===== src/rtl/bus_arbiter_pkg.sv =====
// bus_arbiter_pkg: shared bus header with master count, owner encodings and grant decode.
package bus_arbiter_pkg;
   localparam int BUS_MASTER_CH = 4;
   localparam int BUS_OWNER_W = 2;
   typedef logic [BUS_OWNER_W-1:0] owner_t;
   typedef logic [BUS_MASTER_CH-1:0] mvec_t;
   typedef enum logic [BUS_OWNER_W-1:0] {
      BUS_OWNER_MASTER_0 = 2'd0,
      BUS_OWNER_MASTER_1 = 2'd1,
      BUS_OWNER_MASTER_2 = 2'd2,
      BUS_OWNER_MASTER_3 = 2'd3
   } bus_owner_e;
   function automatic mvec_t owner_onehot(owner_t o);
      return mvec_t'(1) << o;
   endfunction
endpackage


===== src/rtl/bus_arbiter_if.sv =====
// bus_arbiter_if: active-low request/grant lines, owner index and timeout pulse.
interface bus_arbiter_if;
   import bus_arbiter_pkg::*;
   logic m0_req_, m1_req_, m2_req_, m3_req_;
   logic m0_grnt_, m1_grnt_, m2_grnt_, m3_grnt_;
   owner_t owner;
   logic timeout_err;
   modport master (
      output m0_req_, m1_req_, m2_req_, m3_req_,
      input  m0_grnt_, m1_grnt_, m2_grnt_, m3_grnt_, owner, timeout_err
   );
   modport slave (
      input  m0_req_, m1_req_, m2_req_, m3_req_,
      output m0_grnt_, m1_grnt_, m2_grnt_, m3_grnt_, owner, timeout_err
   );
endinterface


===== src/rtl/bus_arb_rr_pick.sv =====
// bus_arb_rr_pick: round-robin search for the next requester starting at owner+1.
module bus_arb_rr_pick
   import bus_arbiter_pkg::*;
(
   input  owner_t owner,
   input  mvec_t  req,
   input  logic   excl,
   output owner_t next_owner,
   output logic   found
);
   // descending scan so the nearest requester after owner wins; offset 4 is owner itself
   always_comb begin
      next_owner = owner;
      found = 1'b0;
      for (int i = BUS_MASTER_CH; i >= 1; i--)
         if (req[owner_t'(owner + owner_t'(i))] && !(excl && i == BUS_MASTER_CH)) begin
            next_owner = owner_t'(owner + owner_t'(i));
            found = 1'b1;
         end
   end
endmodule


===== src/rtl/bus_arbiter.sv =====
// bus_arbiter: 4-master round-robin bus arbiter with grant hold and parking.
// Define BUS_ARB_TIMEOUT_EN to add the contended-hold timeout with forced handover.
module bus_arbiter
   import bus_arbiter_pkg::*;
#(
   parameter int TIMEOUT_CYCLES = 64
)
(
   input logic clk,
   input logic reset,
   bus_arbiter_if.slave bus
);
   if (TIMEOUT_CYCLES < 2 || TIMEOUT_CYCLES > 255) begin : g_bad_timeout
      $error("bus_arbiter: TIMEOUT_CYCLES out of range 2..255");
   end
   mvec_t req;
   owner_t owner, nxt;
   logic found, own_req, rotate;
   assign req = ~{bus.m3_req_, bus.m2_req_, bus.m1_req_, bus.m0_req_};
   assign own_req = req[owner];
   bus_arb_rr_pick u_pick (
      .owner(owner),
      .req(req),
      .excl(own_req),
      .next_owner(nxt),
      .found(found)
   );
`ifdef BUS_ARB_TIMEOUT_EN
   logic [7:0] hold_cnt;
   logic contend, expire, terr;
   assign contend = own_req && |(req & ~owner_onehot(owner));
   // hold_cnt counts completed contended cycles, so the Nth one fires on its own edge
   assign expire = contend && (hold_cnt + 8'd1 == 8'(TIMEOUT_CYCLES));
   assign rotate = found && (!own_req || expire);
   always_ff @(posedge clk)
      if (!reset) begin
         hold_cnt <= '0;
         terr <= 1'b0;
      end else begin
         hold_cnt <= (rotate || !contend) ? '0 : (&hold_cnt ? hold_cnt : hold_cnt + 8'd1);
         terr <= expire;
      end
   assign bus.timeout_err = terr;
`else
   assign rotate = found && !own_req;
   assign bus.timeout_err = 1'b0;
`endif
   always_ff @(posedge clk)
      if (!reset)
         owner <= BUS_OWNER_MASTER_0;
      else
         owner <= rotate ? nxt : owner;
   assign bus.owner = owner;
   assign {bus.m3_grnt_, bus.m2_grnt_, bus.m1_grnt_, bus.m0_grnt_} = ~owner_onehot(owner);
endmodule


===== src/flat_wrapper.sv =====
// flat-port wrapper written by rule: the top's interface ports become plain ports
module bus_arbiter_flat import bus_arbiter_pkg::*;
#(
   parameter int TIMEOUT_CYCLES = 64
)
  (clk, reset, bus_m0_req_, bus_m1_req_, bus_m2_req_, bus_m3_req_, bus_m0_grnt_, bus_m1_grnt_, bus_m2_grnt_, bus_m3_grnt_, bus_owner, bus_timeout_err);
  bus_arbiter_if bus_i ();
  input logic clk;
  input logic reset;
  input wire logic [$bits(bus_i.m0_req_)-1:0] bus_m0_req_;
  input wire logic [$bits(bus_i.m1_req_)-1:0] bus_m1_req_;
  input wire logic [$bits(bus_i.m2_req_)-1:0] bus_m2_req_;
  input wire logic [$bits(bus_i.m3_req_)-1:0] bus_m3_req_;
  output wire logic [$bits(bus_i.m0_grnt_)-1:0] bus_m0_grnt_;
  output wire logic [$bits(bus_i.m1_grnt_)-1:0] bus_m1_grnt_;
  output wire logic [$bits(bus_i.m2_grnt_)-1:0] bus_m2_grnt_;
  output wire logic [$bits(bus_i.m3_grnt_)-1:0] bus_m3_grnt_;
  output wire logic [$bits(bus_i.owner)-1:0] bus_owner;
  output wire logic [$bits(bus_i.timeout_err)-1:0] bus_timeout_err;
  assign bus_i.m0_req_ = bus_m0_req_;
  assign bus_i.m1_req_ = bus_m1_req_;
  assign bus_i.m2_req_ = bus_m2_req_;
  assign bus_i.m3_req_ = bus_m3_req_;
  assign bus_m0_grnt_ = bus_i.m0_grnt_;
  assign bus_m1_grnt_ = bus_i.m1_grnt_;
  assign bus_m2_grnt_ = bus_i.m2_grnt_;
  assign bus_m3_grnt_ = bus_i.m3_grnt_;
  assign bus_owner = bus_i.owner;
  assign bus_timeout_err = bus_i.timeout_err;
  bus_arbiter #(.TIMEOUT_CYCLES(TIMEOUT_CYCLES)) u_core (.clk(clk), .reset(reset), .bus(bus_i));
endmodule

===== config.mk =====
export PLATFORM = ihp-sg13g2
export DESIGN_NAME = bus_arbiter_flat
export DESIGN_NICKNAME = d
export VERILOG_FILES = /design/src/rtl/bus_arbiter_pkg.sv /design/src/rtl/bus_arbiter_if.sv /design/src/rtl/bus_arb_rr_pick.sv /design/src/rtl/bus_arbiter.sv /design/src/flat_wrapper.sv
export SDC_FILE = /design/constraint.sdc
export NUM_CORES = 1
export LEC_CHECK = 0
export BUFFER_PORTS_ARGS = -buffer_cell sg13g2_buf_2
export CAP_MARGIN = 20
export CORE_AREA = 18 18 81 84
export DETAILED_ROUTE_END_ITERATION = 6
export DIE_AREA = 0 0 99 102
export SLEW_MARGIN = 5
export SYNTH_ARGS = -nofsm -noshare
export SYNTH_HDL_FRONTEND = slang
export SYNTH_SLANG_ARGS = --single-unit

===== constraint.sdc =====
create_clock -name clk -period 0.8 [get_ports clk]
set_input_delay 0.16 -clock clk [delete_from_list [all_inputs] [get_ports clk]]
set_output_delay 0.16 -clock clk [all_outputs]
set_load 0.05 [all_outputs]

==> impl_metrics.py, run 1 <==
metrics = {
    "die": {
        "rows": 17,
        "ios": 13,
        "core_area_um2": 4010,
        "die_y_um": 102,
        "dieArea_um2": 10100,
        "die_w_um": 99,
        "taps": 0,
        "initial_utilization": 0.0833,
    },
    "clocking": {
        "cts.sinks": 2,
        "cts.htree.levels": 1,
        "cts_buffer_depth": 2,
        "clkTransAtPathRegs_ns": 0.02,
        "cts-root-buf": "buf_2",
        "insertion_delay_ns": 0.13,
        "cts_tree": "built",
        "cts_buffers": 3,
    },
    "drt": {
        "vias": 196,
        "first_pass_iters": 2,
        "dr.max_layer_used": "Metal3",
        "wl_metal3_um": 420,
        "ant_nets": 0,
        "wl_metal2_um": 465,
        "avgViaCountPerCell": 4.36,
        "drc": 0,
        "route.metal4.wl_um": 0,
        "routed_wl_um": 885,
        "initialDrtViolationCount": 8,
        "wl_per_cell_um": 19.7,
    },
    "timing": {
        "clock.fmax_mhz": 1320,
        "setup_viol": 0,
        "hold_viol": 0,
        "drv_slew": 0,
        "final.setup.tns_ns": 0,
        "min_period_over_period": 0.947,
        "fin_hold_ws_ns": 0.201,
        "relSlewSlack": 0.953,
        "fin_skew_ns": 0.00110,
        "tightest_slew_ns": 0.118,
        "drv_fanout": 0,
        "period_needed_ns": 0.757,
        "grt_setup_unrepaired": "false",
    },
    "worst_setup_path": {
        "cp_top_family": "flip-flops",
        "start_kind": "flop",
        "crit_buf_inv": 1,
        "r2r_start": "u_core.bus.owner[0]",
        "cp-startpoint": "u_core.bus.owner[0]",
        "cp_cell_sequence": "or2_2 -> buf_2",
        "cp.required_ns": 0.64,
        "cp_slowest_cell": "dfrbpq_2",
        "max_stage_delay_ns": 0.20,
        "worstPathArrival_ns": 0.60,
        "timing_worst_setup_path_type": "flop to primary output",
        "path_max_fanout": 5,
        "end_kind": "primary output",
    },
    "run": {
        "cap_violations": 0,
    },
    "grt": {
        "grt-ovfl-total": 0,
        "grt_pass1_wl_mm": 1.39,
        "antenna_found_initial": 0,
        "grt_use_total": 0.0132,
        "grt_pass1_vias": 231,
        "grt_max_degree": 9,
    },
    "synth": {
        "syn_inst": 28,
        "yosysWarningCount": 1,
        "postSynthRegisterBits": 2,
        "synth.distinct_cells": 16,
        "syn_avg_cell_area_um2": 11.9,
        "synth_top_area_cell": "dfrbpq_1",
        "synth_area_leaders": "dfrbpq_1 (29%), a21oi_1 (11%), nand2b_1 (11%)",
        "synth_top_area_frac": 0.294,
        "syn-cell-area_um2": 334,
        "ys_seq_area_frac": 0.294,
    },
    "hold_path": {
        "hp-class": "input pin to flop",
        "hp-start": "reset",
    },
    "layout": {
        "final_core_util": 0.127,
        "multiInputGateArea_um2": 209,
        "reg.largest.list": "u_core.bus.owner: 2 flops",
        "nets": 53,
        "antenna_cells": 0,
        "largest_reg_flops": 2,
        "areaGrowthSynthToFinish_pct": 52.2,
        "regArea_um2": 102,
        "fillers": 309,
        "largest_register": "u_core.bus.owner",
        "drive_above_1_share": 0.444,
        "final_area_um2": 508,
    },
    "power": {
        "p_leak_nw": 219,
        "vdd_drop_max_mv": 0.584,
        "power.density_nw_per_um2": 797,
    },
    "place": {
        "gp_congestion": 0.460,
        "dpl_cell_area_um2": 452,
        "port_buffers": 11,
    },
    "run_status": {
        "outcome": "complete, no violations",
    },
}
## metal layers
| layer | track usage | up-vias |
|---|---|---|
| Metal2 | 0.0315 | 70 |
| Metal5 | 0 | - |
| Metal1 | - | 126 |
| Metal3 | 0.0223 | 0 |
| Metal4 | 0 | 0 |
## cells in the final DEF (no fill, tap or decap)
cell type  count
buf_2         13
nand2b_1       4
a21oi_1        4
nand2_1        3
or2_2          3
nand3_1        2
buf_1          2
dfrbpq_2       2
tiehi          2
nand3b_1       1
and3_1         1
o21ai_1        1
inv_1          1
nor2_1         1
nand4_1        1
a22oi_1        1
tielo          1
buf_4          1
buf_8          1
## area by class of cell
cell class | instances | share of cell area
Multi-Input combinational cell | 22 | 0.411
Timing Repair Buffer | 14 | 0.282
Sequential cell | 2 | 0.200
Clock buffer | 3 | 0.0536
Tie cell | 3 | 0.0429
Inverter | 1 | 0.0107
## synth_stat cells
cell type,n
dfrbpq_1,2
tiehi,1
nand4_1,1
tielo,1
inv_1,1
or2_2,3
nand3b_1,1
and3_1,1
nand2b_1,4
nand2_1,3
nand3_1,2
o21ai_1,1
nor2_1,1
a21oi_1,4
a22oi_1,1
buf_1,1
## cells by family after synthesis
group	Yosys count	share of synthesized area
compound gates	6	0.168
buf+inv	2	0.0380
flops	2	0.294
other cells	2	0.0435
simple gates	16	0.457
## path summary, 6_finish.rpt
kind | endpoint | slack, ns | depth (start not counted)
worst min register to register | u_core.bus.owner[0] | 0.43 | 3
worst max register to register | u_core.bus.owner[1] | 0.10 | 4
worst max-delay path | bus_m0_grnt_ | 0.04 | 2
worst min-delay path | u_core.bus.owner[0] | 0.20 | 3
## power by group
part	internal, W	total, W	switching (W)
Sequential	0.000149	0.000157	0.00000705
Combinational	0.0000540	0.000138	0.0000839
Clock	0.0000727	0.000110	0.0000374
## tightest hold or removal path: stages
cell,delay (ns)
buf_2,0.07
o21ai_1,0.04
a21oi_1,0.03
## per-stage QoR
stage                     power (W)  std cells  setup WS, ns
after global placement     0.000284         41         0.153
after floorplan            0.000243         29        0.0619
after global routing       0.000436         45      0.000474
after detailed placement   0.000287         41         0.132
final                      0.000405         45        0.0425
after CTS                  0.000401         44       0.00537
## timing repair
item | in CTS | in global routing
resized for setup | 0 | 1
setup buffers | 0 | 1
setup endpoints to repair | 0 | 2
endpoints found under the hold margin | 0 | 0
hold buffers | 0 | 0
(Power assumes the default switching activity.)
==> run 2: changes to the inputs <==
==> constraint.sdc (replaced) <==
create_clock -name clk -period 0.8 [get_ports clk]
set_input_delay 0.16 -clock clk [delete_from_list [all_inputs] [get_ports clk]]
set_output_delay 0.16 -clock clk [all_outputs]
set_load 0.005 [all_outputs]
==> run 2 against run 1 <==
  * Via count up 8.2%
  * Non-clock buffer count down 1
  * Register-to-register slack better by 0.05 ns
  * Maximum frequency up 3.8%
  * Die area unchanged
  * Critical path depth unchanged
  * Critical path type unchanged
  * Largest power group unchanged
  * Highest routed layer unchanged
==> impl_metrics.py, run 2 (synthesized netlist as in run 1, its figures left out) <==
metrics = {
    "drt": {
        "routed_wl_um": 880,
        "ant_nets": 0,
        "vias": 212,
        "wl_per_cell_um": 20.0,
        "avgViaCountPerCell": 4.82,
        "drc": 0,
        "first_pass_iters": 4,
        "initialDrtViolationCount": 7,
    },
    "clocking": {
        "cts.sinks": 2,
        "cts.htree.levels": 1,
        "cts_tree": "built",
        "cts.repair.resized": 0,
        "cts_buffer_depth": 2,
        "insertion_delay_ns": 0.13,
        "cts_buffers": 3,
        "cts-root-buf": "buf_2",
        "holdBufCountCts": 0,
        "postCtsSetupBuffers": 0,
        "clkTransAtPathRegs_ns": 0.02,
    },
    "timing": {
        "period_needed_ns": 0.729,
        "grt_setup_unrepaired": "false",
        "fin_skew_ns": 0.000522,
        "hold_viol": 0,
        "tightest_slew_ns": 0.109,
        "min_period_over_period": 0.912,
        "clock.fmax_mhz": 1370,
        "setup_viol": 0,
        "final.setup.tns_ns": 0,
        "drv_fanout": 0,
        "drv_slew": 0,
        "relSlewSlack": 0.957,
    },
    "run_status": {
        "outcome": "complete, no violations",
    },
    "hold_path": {
        "hp-class": "input pin to flop",
    },
    "grt": {
        "grt_max_degree": 8,
        "grt_pass1_vias": 207,
        "antenna_found_initial": 0,
        "grt_pass1_wl_mm": 1.32,
        "grt-ovfl-total": 0,
        "grt_use_total": 0.0134,
    },
    "power": {
        "total_power_w": 0.000343,
        "vdd_drop_max_mv": 0.403,
        "power.density_nw_per_um2": 716,
        "p_leak_nw": 220,
    },
    "layout": {
        "antenna_cells": 0,
        "finalNonFillerCells": 44,
        "nets": 52,
        "largest_register": "u_core.bus.owner",
        "drive_above_1_share": 0.432,
        "final_common_cell": "buf_2",
        "largest_reg_flops": 2,
        "areaGrowthSynthToFinish_pct": 43.5,
        "final_core_util": 0.119,
        "fillers": 312,
        "reg.largest.list": "u_core.bus.owner: 2 flops",
        "final_cell_mix": "buf_2 (15), nand2b_1 (4), a21oi_1 (4)",
    },
    "die": {
        "core_area_um2": 4010,
        "ios": 13,
        "initial_utilization": 0.0833,
        "die_w_um": 99,
        "rows": 17,
        "dieArea_um2": 10100,
        "die_y_um": 102,
        "taps": 0,
    },
    "worst_setup_path": {
        "start_kind": "flop",
        "timing_worst_setup_path_type": "flop to primary output",
        "end_kind": "primary output",
        "cp.required_ns": 0.64,
        "path_max_fanout": 7,
        "worstPathArrival_ns": 0.57,
    },
    "place": {
        "dp.cells": 41,
        "port_buffers": 11,
        "dp.final_hpwl_um": 733,
        "gp_congestion": 0.439,
    },
    "run": {
        "cap_violations": 0,
    },
}
-- run 2: worst max-delay path, stage by stage, from the launching register on --
cell and delay [ns]:
dfrbpq_1 0.21, or2_2 0.15, buf_2 0.08
-- run 2: final timing paths --
path | endpoint | cells past startpoint | from | slack [ns]
setup reg to reg | u_core.bus.owner[1] | 4 | u_core.bus.owner[1] | 0.15
hold reg to reg | u_core.bus.owner[0] | 3 | u_core.bus.owner[0] | 0.43
setup / recovery | bus_m0_grnt_ | 2 | u_core.bus.owner[1] | 0.07
hold / removal | u_core.bus.owner[0] | 3 | reset | 0.20
-- run 2: layout make-up --
class	instances	area (µm²)	area share
clock buffer	3	27.2	0.0568
inverter	1	5.44	0.0114
multi-input combinational	22	209	0.436
sequential	2	99.8	0.208
tie	3	21.8	0.0455
timing repair buffer	13	116	0.242
-- run 2: through the flow --
stage / cell area [µm²] / hold slack [ns] / setup WS (ns)
finish: 479 / 0.204 / 0.0705
CTS: 475 / 0.201 / 0.00483
detailed placement: 448 / 0.336 / 0.112
floorplan: 341 / 0.247 / 0.149
global placement: 448 / 0.335 / 0.156
global route: 479 / 0.209 / 0.0132
-- run 2: report_power, final --
part           switching [W]  total (W)  internal (W)
combinational      0.0000354  0.0000811     0.0000456
sequential        0.00000814   0.000156      0.000148
clock              0.0000329   0.000106     0.0000726
total              0.0000765   0.000343      0.000266
-- run 2: layer usage --
metal,wire length (µm),share of wire,up-vias,global-route usage
Metal4,0,0,0,0
Metal5,0,0,-,0
Metal2,490,0.56,88,0.0353
Metal3,389,0.44,0,0.0197
Metal1,-,-,124,-
==> run 3: changes to the inputs <==
==> constraint.sdc (replaced) <==
create_clock -name clk -period 0.8 [get_ports clk]
set_input_delay 0 -clock clk [delete_from_list [all_inputs] [get_ports clk]]
set_output_delay 0 -clock clk [all_outputs]
set_load 0.005 [all_outputs]
==> run 3 against run 2 <==
  * Clock power about the same
  * Via count increased by 1.9%
  * Largest cell class unchanged
  * Largest power group unchanged
  * Total power decreased by 1.2%
  * Global-route usage increased by 0.073 points
  * Flip-flop and latch count unchanged
  * Die area unchanged
  * Register-to-register slack about the same
==> impl_metrics.py, run 3 (synthesized netlist as in run 1, its figures left out) <==
metrics = {
    "run": {
        "cap_violations": 0,
    },
    "layout": {
        "reg.largest.list": "u_core.bus.owner: 2 flops",
        "largest_reg_flops": 2,
        "final_cell_mix": "buf_2 (14), nand2b_1 (4), a21oi_1 (4)",
        "antenna_cells": 0,
        "nets": 52,
        "areaGrowthSynthToFinish_pct": 42.4,
        "multiInputGateArea_um2": 209,
        "final_common_cell": "buf_2",
        "drive_above_1_share": 0.386,
        "fillers": 318,
        "regArea_um2": 98.0,
        "largest_register": "u_core.bus.owner",
    },
    "timing": {
        "min_period_over_period": 0.832,
        "clock.fmax_mhz": 1500,
        "grt_setup_unrepaired": "false",
        "period_needed_ns": 0.666,
        "setup_ws_ns": 0.134,
        "fin_skew_ns": 0.000277,
        "setup_viol": 0,
        "hold_viol": 0,
        "final.setup.tns_ns": 0,
        "drv_fanout": 0,
        "relSlewSlack": 0.962,
        "tightest_slew_ns": 0.0963,
        "drv_slew": 0,
    },
    "drt": {
        "routed_wl_um": 890,
        "avgViaCountPerCell": 4.91,
        "drc": 0,
        "vias": 216,
        "first_pass_iters": 2,
        "wl_per_cell_um": 20.2,
        "initialDrtViolationCount": 14,
        "ant_nets": 0,
    },
    "grt": {
        "grt_use_total": 0.0141,
        "grt_max_degree": 7,
        "grt_pass1_vias": 220,
        "grt_pass1_wl_mm": 1.36,
        "grt-ovfl-total": 0,
        "antenna_found_initial": 0,
    },
    "die": {
        "core_area_um2": 4010,
        "die_w_um": 99,
        "dieArea_um2": 10100,
        "ios": 13,
        "initial_utilization": 0.0833,
        "taps": 0,
        "die_y_um": 102,
        "rows": 17,
    },
    "place": {
        "dp.final_hpwl_um": 731,
        "gp_congestion": 0.439,
        "port_buffers": 11,
        "place_ws_ns": 0.159,
    },
    "clocking": {
        "cts.sinks": 2,
        "clkTransAtPathRegs_ns": 0.02,
        "postCtsSetupBuffers": 0,
        "cts_buffers": 3,
        "insertion_delay_ns": 0.13,
        "cts_buffer_depth": 2,
        "holdBufCountCts": 0,
        "cts.htree.levels": 1,
        "cts-root-buf": "buf_2",
        "cts_tree": "built",
        "cts.repair.resized": 0,
    },
    "worst_setup_path": {
        "worstPathArrival_ns": 0.67,
        "start_kind": "flop",
        "cp_slowest_cell": "dfrbpq_1",
        "end_kind": "primary output",
        "max_stage_delay_ns": 0.21,
        "path_max_fanout": 6,
        "timing_worst_setup_path_type": "flop to primary output",
        "r2r_cells": 3,
        "r2r_end": "u_core.bus.owner[1]",
        "cp_cell_sequence": "buf_1 -> or2_2 -> buf_2",
        "cp.required_ns": 0.80,
        "r2r_start": "u_core.bus.owner[0]",
        "rrSetupSlack_ns": 0.15,
    },
    "hold_path": {
        "holdPathStages": 3,
        "hp-class": "input pin to flop",
        "hp-start": "reset",
        "hold_end": "u_core.bus.owner[0]",
    },
    "power": {
        "p_switching_w": 0.0000742,
        "p_int_w": 0.000264,
        "combPwrFrac": 0.242,
        "vdd_drop_max_mv": 0.649,
        "p_clk_frac": 0.306,
        "p_leak_nw": 219,
        "power.density_nw_per_um2": 713,
        "seqPwrFrac": 0.453,
        "p_sw_frac": 0.219,
    },
    "run_status": {
        "outcome": "complete, no violations",
    },
}
-- run 3: worst max path at each step --
| stage | cells after the start | to | slack [ns] | from |
|---|---|---|---|---|
| floorplan | 3 | u_core.bus.owner[1] | 0.15 | u_core.bus.owner[0] |
| global placement | 3 | u_core.bus.owner[1] | 0.20 | u_core.bus.owner[0] |
| detailed placement | 3 | u_core.bus.owner[1] | 0.16 | u_core.bus.owner[0] |
| CTS | 3 | bus_m0_grnt_ | 0.12 | u_core.bus.owner[1] |
| global route | 3 | bus_m0_grnt_ | 0.08 | u_core.bus.owner[1] |
| finish | 3 | bus_m0_grnt_ | 0.13 | u_core.bus.owner[1] |
-- run 3: worst max-delay path: cells and delay by family, from the launching register on --
kind	cells	cell delay [ns]
DFF	1	0.21
buffers and inverters	2	0.19
and+or+nand+nor	1	0.14
-- run 3: power by group through the flow --
stage / clock, W / sequential (W) / combinational, W
2_1_floorplan: 0 / 0.000157 / 0.0000360
3_3_place_gp: 0 / 0.000154 / 0.0000797
3_5_place_dp: 0 / 0.000154 / 0.0000820
4_1_cts: 0.000107 / 0.000154 / 0.0000826
5_1_grt: 0.000121 / 0.000155 / 0.0000907
6_report: 0.000104 / 0.000153 / 0.0000818
-- run 3: through the flow --
step / area (µm²) / util / total power (W) / hold WS [ns] / cells
after floorplan: 341 / - / 0.000193 / 0.0871 / 29
after global placement: 448 / 0.112 / 0.000234 / 0.175 / 41
after detailed placement: 448 / 0.112 / 0.000236 / 0.181 / 41
after CTS: 475 / 0.119 / 0.000343 / 0.0467 / 44
after global routing: 475 / 0.119 / 0.000367 / 0.0513 / 44
final: 475 / 0.119 / 0.000339 / 0.0480 / 44
-- run 3: metal layers --
metal   GRT usage  vias up  part of all wire  wire, µm
Metal3     0.0227        0              0.45       398
Metal1          -      124                 -         -
Metal5          0        -                 0         0
Metal4          0        0                 0         0
Metal2     0.0348       92              0.55       491
-- run 3: cell type report --
type                            count  share of cell area
Tie cell                            3              0.0458
Clock buffer                        3              0.0573
Multi-Input combinational cell     22               0.439
Sequential cell                     2               0.206
Timing Repair Buffer               13               0.240
Inverter                            1              0.0115
